==> src/rtl/fetch_unit.sv <==
// Instruction fetch stage: reads two bytes at pc from byte-wide program
// memory, assembles the big-endian opcode and hands it to decode.
// Handshake: a transfer happens in any cycle where instr_valid & instr_ready
// are both 1 at the rising edge. Once instr_valid is 1, instruction and pc
// stay stable until that transfer. instr_ready is ignored while instr_valid=0.
module fetch_unit #(
  parameter int                 ADDR_W   = 12,
  parameter logic [ADDR_W-1:0]  RESET_PC = 12'h200
) (
  input  logic              clk,
  input  logic              rst,
  output logic [ADDR_W-1:0] mem_addr,
  output logic              mem_rd_en,
  input  logic [7:0]        mem_rdata,
  output logic [15:0]       instruction,
  output logic              instr_valid,
  input  logic              instr_ready,
  output logic [ADDR_W-1:0] pc,
  input  logic              pc_load,
  input  logic [ADDR_W-1:0] pc_load_addr,
  input  logic              pc_skip
);

  typedef enum logic [2:0] {
    S_START = 3'd0,
    S_HI    = 3'd1,
    S_LO    = 3'd2,
    S_CAP   = 3'd3,
    S_VALID = 3'd4
  } state_t;

  state_t            state, state_nxt;
  logic [7:0]        hi_byte, hi_byte_nxt;
  logic [ADDR_W-1:0] pc_nxt, mem_addr_nxt, target_pc;
  logic              mem_rd_en_nxt, instr_valid_nxt;
  logic [15:0]       instruction_nxt;

  // Next PC if a transfer happens this cycle: load beats skip beats +2.
  always_comb begin
    target_pc = pc + ADDR_W'(2);
    if (pc_load) begin
      target_pc = pc_load_addr;
    end else if (pc_skip) begin
      target_pc = pc + ADDR_W'(4);
    end
  end

  // Next-state and next-output logic; every register holds by default.
  always_comb begin
    state_nxt       = state;
    pc_nxt          = pc;
    mem_addr_nxt    = mem_addr;
    mem_rd_en_nxt   = mem_rd_en;
    instruction_nxt = instruction;
    instr_valid_nxt = instr_valid;
    hi_byte_nxt     = hi_byte;
    case (state)
      S_START: begin
        mem_addr_nxt  = pc;
        mem_rd_en_nxt = 1'b1;
        state_nxt     = S_HI;
      end
      S_HI: begin
        mem_addr_nxt  = pc + ADDR_W'(1);
        mem_rd_en_nxt = 1'b1;
        state_nxt     = S_LO;
      end
      S_LO: begin
        hi_byte_nxt   = mem_rdata;
        mem_rd_en_nxt = 1'b0;
        state_nxt     = S_CAP;
      end
      S_CAP: begin
        instruction_nxt = {hi_byte, mem_rdata};
        instr_valid_nxt = 1'b1;
        state_nxt       = S_VALID;
      end
      S_VALID: begin
        if (instr_ready) begin
          pc_nxt          = target_pc;
          mem_addr_nxt    = target_pc;
          mem_rd_en_nxt   = 1'b1;
          instr_valid_nxt = 1'b0;
          state_nxt       = S_HI;
        end
      end
      default: begin
        state_nxt = S_START;
      end
    endcase
  end

  // State and output registers; reset wins over any in-flight fetch or transfer.
  always_ff @(posedge clk) begin
    if (rst) begin
      state       <= S_START;
      pc          <= RESET_PC;
      mem_addr    <= RESET_PC;
      mem_rd_en   <= 1'b0;
      instruction <= 16'h0000;
      instr_valid <= 1'b0;
      hi_byte     <= 8'h00;
    end else begin
      state       <= state_nxt;
      pc          <= pc_nxt;
      mem_addr    <= mem_addr_nxt;
      mem_rd_en   <= mem_rd_en_nxt;
      instruction <= instruction_nxt;
      instr_valid <= instr_valid_nxt;
      hi_byte     <= hi_byte_nxt;
    end
  end

endmodule

==> config.mk <==
export PLATFORM = ihp-sg13g2
export DESIGN_NAME = fetch_unit
export DESIGN_NICKNAME = d
export VERILOG_FILES = /design/src/rtl/fetch_unit.sv
export SDC_FILE = /design/constraint.sdc
export NUM_CORES = 1
export LEC_CHECK = 0
export BUFFER_PORTS_ARGS = -buffer_cell sg13g2_buf_2
export CAP_MARGIN = 15
export CORE_ASPECT_RATIO = 0.9
export CORE_MARGIN = 24
export CORE_UTILIZATION = 56
export CTS_BUF_LIST = sg13g2_buf_8 sg13g2_buf_16
export DETAILED_ROUTE_END_ITERATION = 8
export GPL_TIMING_DRIVEN = 0
export PLACE_DENSITY = 0.87
export SYNTH_ARGS = -nofsm -noshare
export SYNTH_HDL_FRONTEND = slang
export SYNTH_SLANG_ARGS = --single-unit
==> constraint.sdc <==
create_clock -name clk -period 1.45 [get_ports clk]
set_input_delay 0.145 -clock clk [delete_from_list [all_inputs] [get_ports clk]]
set_output_delay 0.145 -clock clk [all_outputs]
set_load 0.1 [all_outputs]
======== After elaboration in Yosys (flattened, before gate mapping) ========
Cells that the tools add are included.
word-level totals
  input bits .............................. 25
  flip-flop bits (word level) ............. 53
  output and inout bits ................... 42
operators by class
  multiplexer cells ....................... 10
  add/sub/neg operators ................... 3
  eq/ne operators ......................... 5
  reductions and logical operators ........ 9
operators by type and width
  cell                                                              count
  12-bit 2-to-1 mux                                                 3
  12-bit one-hot mux with 3 select lines                            1
  3-bit one-hot mux with 5 select lines                             1
  12-bit by 1-bit adder with 12-bit output (second input constant)  1
  12-bit by 2-bit adder with 12-bit output (second input constant)  1
  12-bit by 3-bit adder with 12-bit output (second input constant)  1
  2-bit AND reduction                                               4
  3-bit by 2-bit == test with 1-bit output (second input constant)  2
  3-bit nonzero test                                                2
  3-bit by 1-bit == test with 1-bit output (second input constant)  1
  3-bit == test (second input constant)                             1
  3-bit logical NOT                                                 1
  3-bit 2-to-1 mux                                                  1
  1-bit one-hot mux with 3 select lines                             1
  1-bit 2-to-1 mux                                                  2
  2-bit != test (second input constant)                             1
  1-bit one-hot mux with 2 select lines                             1
  2-bit nonzero test                                                1
  2-bit OR reduction                                                1

======== Logic depth before layout (Yosys ltp) ========
Gate-level depths: netlist of the first run.
  depth in word-level cells ............... 5
  depth in mapped cells ................... 7
  mapped depth without buffers ............ 5

======== Worst setup path before layout of the first run ========
Ideal clock, no wire load.
  kind .................................... register to register
  start ................................... reg pc[7]
  end ..................................... reg mem_addr[10]
  slack ................................... -0.024 ns
  period minus slack after synthesis ...... 1.474 ns
  arrival time ............................ 1.345 ns
  stages on the path, launching flop included .. 6
  required time ........................... 1.321 ns
  library setup time ...................... 0.129 ns
  buffers on the path ..................... 0
  path through ............................ dfrbpq_1 > nand4_1 > a22oi_1 > nand3_1 > a221oi_1 > a21oi_1
on the way
  word-level cells in the longest chain between the ends .. 5
RTL lines
  element                                                                                               RTL line  source
  from (decl)                                                                                           18        output logic [ADDR_W-1:0] pc,
  from (signal assigned)                                                                                105       pc <= pc_nxt;
  12-bit by 2-bit adder with 12-bit output or 12-bit by 3-bit adder with 12-bit output (tied branches)  40, 44
  12-bit 2-to-1 mux                                                                                     43        end else if (pc_skip) begin
  12-bit 2-to-1 mux                                                                                     41        if (pc_load) begin
  12-bit 2-to-1 mux                                                                                     79        if (instr_ready) begin
  12-bit one-hot mux with 3 select lines *                                                              57        case (state)
  to (signal assigned)                                                                                  106       mem_addr <= mem_addr_nxt;
  to (decl)                                                                                             12        output logic [ADDR_W-1:0] mem_addr,
Mark *: on every way between the ends. The rest lies on a longest branch, timed or not. The select of a mux whose other input is x is not followed.
A chain may end at the register's enable or synchronous reset.

======== Worst setup path after layout of the first run ========
  start ................................... reg pc[1]
  end ..................................... reg mem_addr[11]
The elaborated chain is that of the path after synthesis.

==> run_results.csv, run 1 <==
group,metric,value,unit
outcome,status,"completed",
synthesis,synth_area_leaders,"dfrbpq_1 48%, nand2_1 10%, a21oi_1 7.7%",
drt,drt_iter0_drc,243,
hold_path,hp-class,"in2reg",
place,port_buffers,65,
critical_path,critical_path.top_delay_family,"simple AND/OR/NAND/NOR gates",
sta,max_freq,693,MHz
critical_path,worst_setup_path_end_kind,"flip-flop",
sta,report.final.slew_viol_count,0,
critical_path,worstReg2RegStart,"pc[1]$_SDFFE_PP0P_",
synthesis,synth_compound_area_share,16.8,%
cts,cts_tree,"built",
floorplanning,io_pins,67,
grt,grt_pass1_wl,20.2,mm
synthesis,synth-warning-count,1,
power,power_frac_comb,14.2,%
final_layout,nets,558,
synthesis,syn_avg_cell_area,14.8,sq um
sta,skew,7.38,ps
floorplanning,die_w,152,microns
grt,grt_max_degree,9,
synthesis,yosys.area.top_type,"dfrbpq_1",
drt,vias_per_cell,5.86,
drt,vias,3152,
cts,ctsHtreeMaxLevel,3,
final_layout,antenna_cells_inserted,0,
drt,first_pass_iters,4,
synthesis,synth_comb_area_leader,"simple AND/OR/NAND/NOR gates",
grt,antenna_found_initial,0,
synthesis,synthXorXnorAreaFrac,1.86,%
floorplanning,rows,24,
sta,min_period,1440,ps
final_layout,final_cells,538,
grt,use_metal4,0.0216,%
synthesis,netlist.area_leader.share,47.6,%
critical_path,crit_required,1500,ps
critical_path,path_cells,"buf_8 -> buf_2 -> and4_2 -> nand4_1 -> buf_1 -> nor4_1 -> nor3_1 -> a21oi_1",
critical_path,slowest_delay,230,ps
critical_path,critPathKind,"reg2reg",
power,p_seq_share,61.3,%
power,power_leakage,184,nW
critical_path,start_kind,"flip-flop",
grt,grt-ovfl-total,0,
power,p_clk_share,24.5,%
drt,wl_per_cell,25.1,microns
sta,finalCritPeriodShare,99.5,%
cts,clockBufferDepth,2,
critical_path,crit_path_top_delay_cell,"and4_2",
power,powerDensity,484,nW/um^2
cts,clk_latency,180,ps
floorplanning,start_util,58.0,%
grt,grt_busiest_layer,"Metal2",
floorplanning,well_tap_count,0,
grt,grt_pass1_vias,3071,
final_layout,layout-drive-gt1-share,19.9,%
cts,clk_pin_slew,30,ps
hold_path,holdPathStages,3,
place,dp_hpwl,10.7,mm
critical_path,r2r_end,"mem_addr[11]$_SDFFE_PP0P_",
cts,clock_sinks,53,
power,ir_drop,4.70,mV
drt,drc,0,
grt,use_metal3,13.2,%
cts,cts_made_buffers,9,
synthesis,synth_cell_type_count,33,
hold_path,holdCritStartpoint,"mem_rdata[5]",
critical_path,r2r_slack,8,ps
synthesis,synth_top_cells_by_count,"76 x nand2_1, 53 x dfrbpq_1, 46 x a21oi_1",
drt,ant_nets,0,
flow_run,drv_cap,0,
sta,setup_viol,0,
critical_path,cp_data_arrival_time,1490,ps
drt,drt-total-wl,13.5,mm
power,p_int,2.66,mW
place,place_inst,511,
floorplanning,coreArea,9410,sq um
synthesis,synthCells,369,
synthesis,ys_seq_area_share,47.6,%
final_layout,area_growth,28.6,%
place,pre_cts_ws,-30.3,ps
synthesis,yosys.area_share.simple,26.5,%
final_layout,utilization,74.6,%
critical_path,cp_num_buf_inv,3,
sta,hold_viol,0,
sta,whs,144,ps
final_layout,fillers,459,
sta,worst_slack,7.89,ps
synthesis,synth_flop_cell,"dfrbpq_1",
synthesis,syn_area,5450,sq um
floorplanning,dieArea,21500,sq um
critical_path,rr_worst_depth,8,
synthesis,synth_most_common_cell,"nand2_1",
power,power.share.switching,21.8,%
place,place.gp.congestion,0.509,
floorplanning,die_h,142,microns
synthesis,ys_seq_elements,53,
critical_path,path_max_fanout,8,
sta,max_slew_margin,88.9,%
grt,grt_util_all_layers,8.31,%
power,power_switching,739,uW
cts,ctsRootBufferMaster,"buf_8",
hold_path,worstHoldEndpoint,"hi_byte[5]$_SDFFE_PP0P_",
grt,grt_use_metal2,21.1,%
sta,worst_slew_pin_slew,279,ps
synthesis,yosys-mux-area-fraction,2.03,%
sta,drv_fanout,0,
worst register-to-register path, delay by kind of cell (launching register included):
| kind | cells | stage delay [ps] |
|---|---|---|
| AOI/OAI and AO/OA | 1 | 90 |
| DFF | 1 | 200 |
| and+or+nand+nor | 4 | 700 |
| buffers and inverters | 3 | 330 |
power by group through the flow:
stage	registers, mW	logic, mW	clock network [mW]
after floorplan	2.25	0.178	0
after global placement	2.10	0.446	0
after detailed placement	2.10	0.469	0
after CTS	2.08	0.471	0.850
after global routing	2.09	0.517	0.911
final	2.08	0.483	0.831
placed cells by master, fill, tap and decap left out, types with 8 or more instances in the layout:
master    Yosys  layout
buf_1        15      43
dfrbpq_1     53      48
nor2_1       31      29
nand3_1      13      13
a221oi_1      8       8
a21oi_1      46      46
buf_2         6      76
nand2_1      76      75
nor3_1       14      11
buf_8         2      11
nand2b_1      9       9
inv_1         9      16
tiehi         1      53
o21ai_1      33      33
worst max path at each step:
stage	to	start	slack, ps	cells after the start
floorplan	mem_addr[8]$_SDFFE_PP0P_	pc[4]$_SDFFE_PP0P_	5	6
CTS	mem_addr[5]$_SDFFE_PP0P_	pc[1]$_SDFFE_PP0P_	1	6
detailed placement	mem_addr[8]$_SDFFE_PP0P_	pc[4]$_SDFFE_PP0P_	-30	8
global route	mem_addr[5]$_SDFFE_PP0P_	pc[1]$_SDFFE_PP0P_	-50	6
global placement	mem_addr[5]$_SDFFE_PP0P_	state[2]$_SDFFE_PP0P_	170	6
finish	mem_addr[11]$_SDFFE_PP0P_	pc[1]$_SDFFE_PP0P_	8	8
cell type report:
cell class / count / area (sq um) / area share (%)
Inverter: 9 / 49.0 / 0.698
Clock inverter: 7 / 38.1 / 0.543
Buffer: 24 / 227 / 3.23
Timing Repair Buffer: 101 / 880 / 12.5
Clock buffer: 9 / 212 / 3.03
Sequential cell: 53 / 2610 / 37.1
Multi-Input combinational cell: 282 / 2620 / 37.3
Tie cell: 53 / 385 / 5.48
timing repair:
item | in CTS | in global routing
endpoints found under the setup margin | 3 | 16
pin swaps | 0 | 7
gates resized for setup | 3 | 13
setup buffers | 0 | 11
hold buffers | 0 | 0
gates cloned | 0 | 0
endpoints found under the hold margin | 0 | 0
flip-flops by register name, summed over array words and instances (netlist names):
name and count:
pc 12, state 3, instr_valid 1, mem_addr 12
mem_rd_en 1, hi_byte 8, instruction 16
logic make-up (layout without fill, tap and decap cells):
group,count (synthesis),count (layout)
AND/OR/NAND/NOR,175,175
AO/OA/AOI/OAI,94,94
flip-flops,53,53
buffers and inverters,33,150
XOR/XNOR,7,7
multiplexers,6,6
other,1,53
per-stage QoR:
stage	area, sq um	TNS (ps)	power, mW
after global routing	7020	-99.1	3.51
after floorplan	5840	0	2.43
after global placement	6430	0	2.54
after detailed placement	6610	-30.3	2.57
after CTS	6870	0	3.40
final	7020	0	3.40
per-layer routing:
layer / up-vias / wire length (microns)
Metal3: 148 / 6000
Metal2: 1419 / 6680
Metal5: - / 0
Metal4: 0 / 840
Metal1: 1585 / -
No activity file was read; power rests on OpenSTA's default activity.
==> run 2: changes to the inputs <==
Settings changed: RECOVER_POWER set to 50.
==> run_results.csv, run 2 (same netlist as run 1, synthesis figures left out) <==
group,metric,value,unit
final_layout,largest_reg_flops,16,
final_layout,ff_latch_area,2610,sq um
power,power_frac_comb,14.0,%
cts,clock_sinks,53,
power,p_int,2.65,mW
critical_path,crit_required,1500,ps
sta,hold_viol,0,
sta,fin_setup_tns,0,ps
power,finalPower,3.39,mW
power,p_clk_share,24.5,%
critical_path,crit_path_top_delay_cell,"and4_2",
power,ir_drop,4.22,mV
final_layout,multi_input_area,2620,sq um
drt,drt-total-wl,13.5,mm
sta,drv_fanout,0,
final_layout,largest-register,"instruction",
grt,antenna_found_initial,0,
final_layout,area_growth,27.2,%
drt,wl_per_cell,25.1,microns
final_layout,final_common_cell,"buf_1",
critical_path,critical_path.top_delay_family,"simple AND/OR/NAND/NOR gates",
place,place_inst,511,
cts,clk_pin_slew,30,ps
sta,report.final.slew_viol_count,0,
cts,clockBufferDepth,2,
critical_path,path_max_fanout,8,
final_layout,fillers,475,
grt,grt_util_all_layers,8.31,%
final_layout,final_cells,538,
floorplanning,coreArea,9410,sq um
final_layout,finalInstanceArea,6940,sq um
drt,vias,3179,
drt,drc,0,
floorplanning,die_h,142,microns
power,power_switching,738,uW
floorplanning,rows,24,
critical_path,path_cells,"buf_8 -> buf_2 -> and4_2 -> nand4_1 -> buf_1 -> nor4_1 -> nor3_1 -> a21oi_1",
hold_path,hp-class,"in2reg",
drt,ant_nets,0,
floorplanning,die_w,152,microns
final_layout,final_cell_mix,"85 x buf_1, 75 x nand2_1, 53 x tiehi, 48 x dfrbpq_1, 46 x a21oi_1",
sta,min_period,1430,ps
floorplanning,io_pins,67,
drt,vias_per_cell,5.91,
floorplanning,well_tap_count,0,
grt,grt_max_degree,9,
cts,cts_made_buffers,9,
grt,grt_pass1_wl,20.2,mm
flow_run,drv_cap,0,
place,pre_cts_ws,-30.3,ps
sta,worst_slack,15.1,ps
critical_path,critPathKind,"reg2reg",
cts,ctsHtreeMaxLevel,3,
final_layout,nets,558,
sta,setup_viol,0,
power,p_seq_share,61.5,%
grt,grt-ovfl-total,0,
sta,max_freq,697,MHz
place,port_buffers,65,
final_layout,largestRegisters,"instruction: 16 flops, mem_addr: 12 flops, pc: 12 flops",
critical_path,start_kind,"flip-flop",
drt,drt_iter0_drc,235,
floorplanning,start_util,58.0,%
place,placed_area,6610,sq um
cts,cts_hold_buf,0,
sta,skew,5.76,ps
critical_path,slowest_delay,230,ps
cts,cts_tree,"built",
outcome,status,"completed",
sta,whs,146,ps
final_layout,layout-drive-gt1-share,12.1,%
floorplanning,dieArea,21500,sq um
power,powerDensity,488,nW/um^2
cts,ctsRootBufferMaster,"buf_8",
critical_path,worst_setup_path_end_kind,"flip-flop",
power,power.share.switching,21.8,%
sta,max_slew_margin,82.4,%
place,place.gp.congestion,0.509,
critical_path,cp_num_buf_inv,3,
final_layout,antenna_cells_inserted,0,
critical_path,cp_data_arrival_time,1480,ps
final_layout,utilization,73.8,%
grt,grt_pass1_vias,3071,
drt,first_pass_iters,6,
sta,finalCritPeriodShare,99.0,%
cts,clk_latency,180,ps
sta,worst_slew_pin_slew,441,ps
place,dp_hpwl,10.7,mm
power,power_leakage,183,nW
[run 2: worst min-delay path, stage by stage]
cell	delay, ps
buf_2	60
nand2_1	30
a21oi_1	50
[run 2: cell type report]
type | instances | share of cell area, %
multi-input cells | 282 | 37.8
flip-flops and latches | 53 | 37.5
repair buffers | 101 | 11.6
tie cells | 53 | 5.54
plain buffers | 24 | 3.27
clock buffers | 9 | 3.06
inverters | 9 | 0.706
clock inverters | 7 | 0.549
[run 2: repair_timing]
item                       CTS  global route
setup buffers                0            11
cloned                       0             0
pin swaps                    0             7
setup endpoints to repair    3            16
gates resized for setup      3            13
[run 2: power by group through the flow]
stage / registers (mW) / logic (mW) / clock network, mW
floorplan: 2.25 / 0.178 / 0
global placement: 2.10 / 0.446 / 0
detailed placement: 2.10 / 0.469 / 0
CTS: 2.08 / 0.471 / 0.850
global route: 2.08 / 0.507 / 0.911
finish: 2.08 / 0.474 / 0.830
[run 2: layer usage]
layer   up-vias  routed length (microns)  track usage (%)
Metal2     1436                     6760             21.1
Metal1     1585                        -                -
Metal3      150                     5960             13.2
Metal5        -                       51                0
Metal4        8                      760           0.0216
[run 2: path summary, 6_finish.rpt]
kind / to / slack [ps] / startpoint / cells past startpoint
worst max register to register: mem_addr[11]$_SDFFE_PP0P_ / 20 / pc[1]$_SDFFE_PP0P_ / 8
worst min-delay path: hi_byte[3]$_SDFFE_PP0P_ / 150 / mem_rdata[3] / 3
worst max-delay path: mem_addr[11]$_SDFFE_PP0P_ / 20 / pc[1]$_SDFFE_PP0P_ / 8
worst min register to register: instruction[13]$_SDFFE_PP0P_ / 290 / hi_byte[5]$_SDFFE_PP0P_ / 2
==> run 3: changes to the inputs <==
Settings changed: REMOVE_ABC_BUFFERS set to 1.
==> run_results.csv, run 3 (same netlist as run 1, synthesis figures left out) <==
group,metric,value,unit
cts,clk_pin_slew,30,ps
final_layout,final_common_cell,"nand2_1",
critical_path,critPathCapture,"pc[0]$_SDFFE_PP0P_",
power,power_leakage,197,nW
cts,clk_latency,180,ps
final_layout,fillers,459,
final_layout,utilization,71.9,%
sta,setup_viol,0,
final_layout,layout-drive-gt1-share,10.5,%
flow_run,drv_cap,0,
sta,worst_slew_pin_slew,442,ps
floorplanning,well_tap_count,0,
drt,wl_per_cell,25.3,microns
floorplanning,start_util,58.0,%
drt,ant_nets,0,
floorplanning,dieArea,21500,sq um
grt,grt_pass1_vias,2980,
floorplanning,coreArea,9410,sq um
grt,antenna_found_initial,0,
place,placed_area,6500,sq um
critical_path,worst_setup_path_end_kind,"flip-flop",
floorplanning,rows,24,
grt,grt_pass1_wl,20.1,mm
final_layout,multi_input_area,2610,sq um
grt,grt-ovfl-total,0,
sta,whs,146,ps
drt,vias,3131,
cts,clock_sinks,53,
floorplanning,die_w,152,microns
critical_path,start_kind,"flip-flop",
outcome,status,"completed",
floorplanning,io_pins,67,
final_layout,largest_reg_flops,16,
critical_path,crit_start,"state[2]$_SDFFE_PP0P_",
place,place.gp.congestion,0.488,
cts,ctsRootBufferMaster,"buf_8",
final_layout,largestRegisters,"instruction: 16 flops, mem_addr: 12 flops, pc: 12 flops",
sta,drv_fanout,0,
final_layout,nets,546,
cts,cts_tree,"built",
grt,grt_max_degree,9,
power,ir_drop,7.01,mV
drt,drt_iter0_drc,388,
critical_path,critPathKind,"reg2reg",
critical_path,worstReg2RegStart,"state[2]$_SDFFE_PP0P_",
sta,finalCritPeriodShare,96.1,%
critical_path,r2r_end,"pc[0]$_SDFFE_PP0P_",
hold_path,hp-class,"in2reg",
sta,max_slew_margin,82.4,%
place,dp_hpwl,10.1,mm
final_layout,antenna_cells_inserted,0,
drt,drc,0,
sta,min_period,1390,ps
critical_path,cp_data_arrival_time,1460,ps
cts,ctsHtreeMaxLevel,3,
final_layout,finalInstanceArea,6770,sq um
sta,report.final.slew_viol_count,0,
place,port_buffers,66,
cts,clockBufferDepth,2,
final_layout,area_growth,24.1,%
critical_path,rr_worst_depth,8,
final_layout,ff_latch_area,2600,sq um
drt,vias_per_cell,6.00,
cts,cts_made_buffers,9,
final_layout,final_cell_mix,"76 x nand2_1, 75 x buf_1, 53 x dfrbpq_1, 53 x tiehi, 46 x a21oi_1",
critical_path,r2r_slack,60,ps
final_layout,largest-register,"instruction",
sta,skew,5.70,ps
drt,first_pass_iters,4,
drt,drt-total-wl,13.2,mm
critical_path,crit_required,1520,ps
sta,fin_setup_tns,0,ps
sta,max_freq,717,MHz
power,powerDensity,498,nW/um^2
critical_path,path_max_fanout,8,
grt,grt_util_all_layers,8.23,%
floorplanning,die_h,142,microns
sta,hold_viol,0,
## run 3: per-layer routing
| metal | track usage [%] | wire (microns) | up-vias |
|---|---|---|---|
| Metal2 | 22.4 | 6890 | 1394 |
| Metal5 | 0 | 22 | - |
| Metal4 | 0.0863 | 960 | 3 |
| Metal1 | - | - | 1556 |
| Metal3 | 11.9 | 5310 | 178 |
## run 3: area by class of cell
type / count / area share (%)
inverters: 9 / 0.724
repair buffers: 113 / 13.3
clock inverters: 3 / 0.241
multi-input cells: 282 / 38.5
clock buffers: 9 / 3.14
tie cells: 53 / 5.69
flip-flops and latches: 53 / 38.4
## run 3: worst min-delay path by stage
stage	from	end	cells past startpoint
2_1_floorplan	rst	hi_byte[0]$_SDFFE_PP0P_	1
5_1_grt	mem_rdata[7]	instruction[7]$_SDFFE_PP0P_	3
6_report	mem_rdata[2]	hi_byte[2]$_SDFFE_PP0P_	3
4_1_cts	mem_rdata[7]	hi_byte[7]$_SDFFE_PP0P_	3
3_5_place_dp	hi_byte[5]$_SDFFE_PP0P_	instruction[13]$_SDFFE_PP0P_	2
3_3_place_gp	hi_byte[2]$_SDFFE_PP0P_	instruction[10]$_SDFFE_PP0P_	2
## run 3: where the power goes
group	internal [mW]	switching, mW
clock	0.463	0.366
combinational	0.113	0.352
sequential	2.06	0.0206
## run 3: timing repair
item	4_1_cts	5_1_grt
resized for setup	4	10
hold buffers	0	0
setup buffers	0	7
endpoints found under the setup margin	4	12
pin swaps	0	6
## run 3: metrics by stage
| stage | setup slack [ps] | total power, mW | instances |
|---|---|---|---|
| finish | 55.9 | 3.37 | 522 |
| global route | -21.7 | 3.48 | 522 |
| CTS | 4.63 | 3.38 | 515 |
| detailed placement | -156 | 2.56 | 503 |
| global placement | -341 | 2.52 | 463 |
| floorplan | -164 | 2.40 | 397 |
## run 3: critical path, stage by stage, from the launching register on
cell,delay [ps]
dfrbpq_1,210
buf_1,170
buf_2,160
nand2_1,120
nor3_2,140
buf_2,170
nand2_1,90
mux2_1,140
and2_1,80
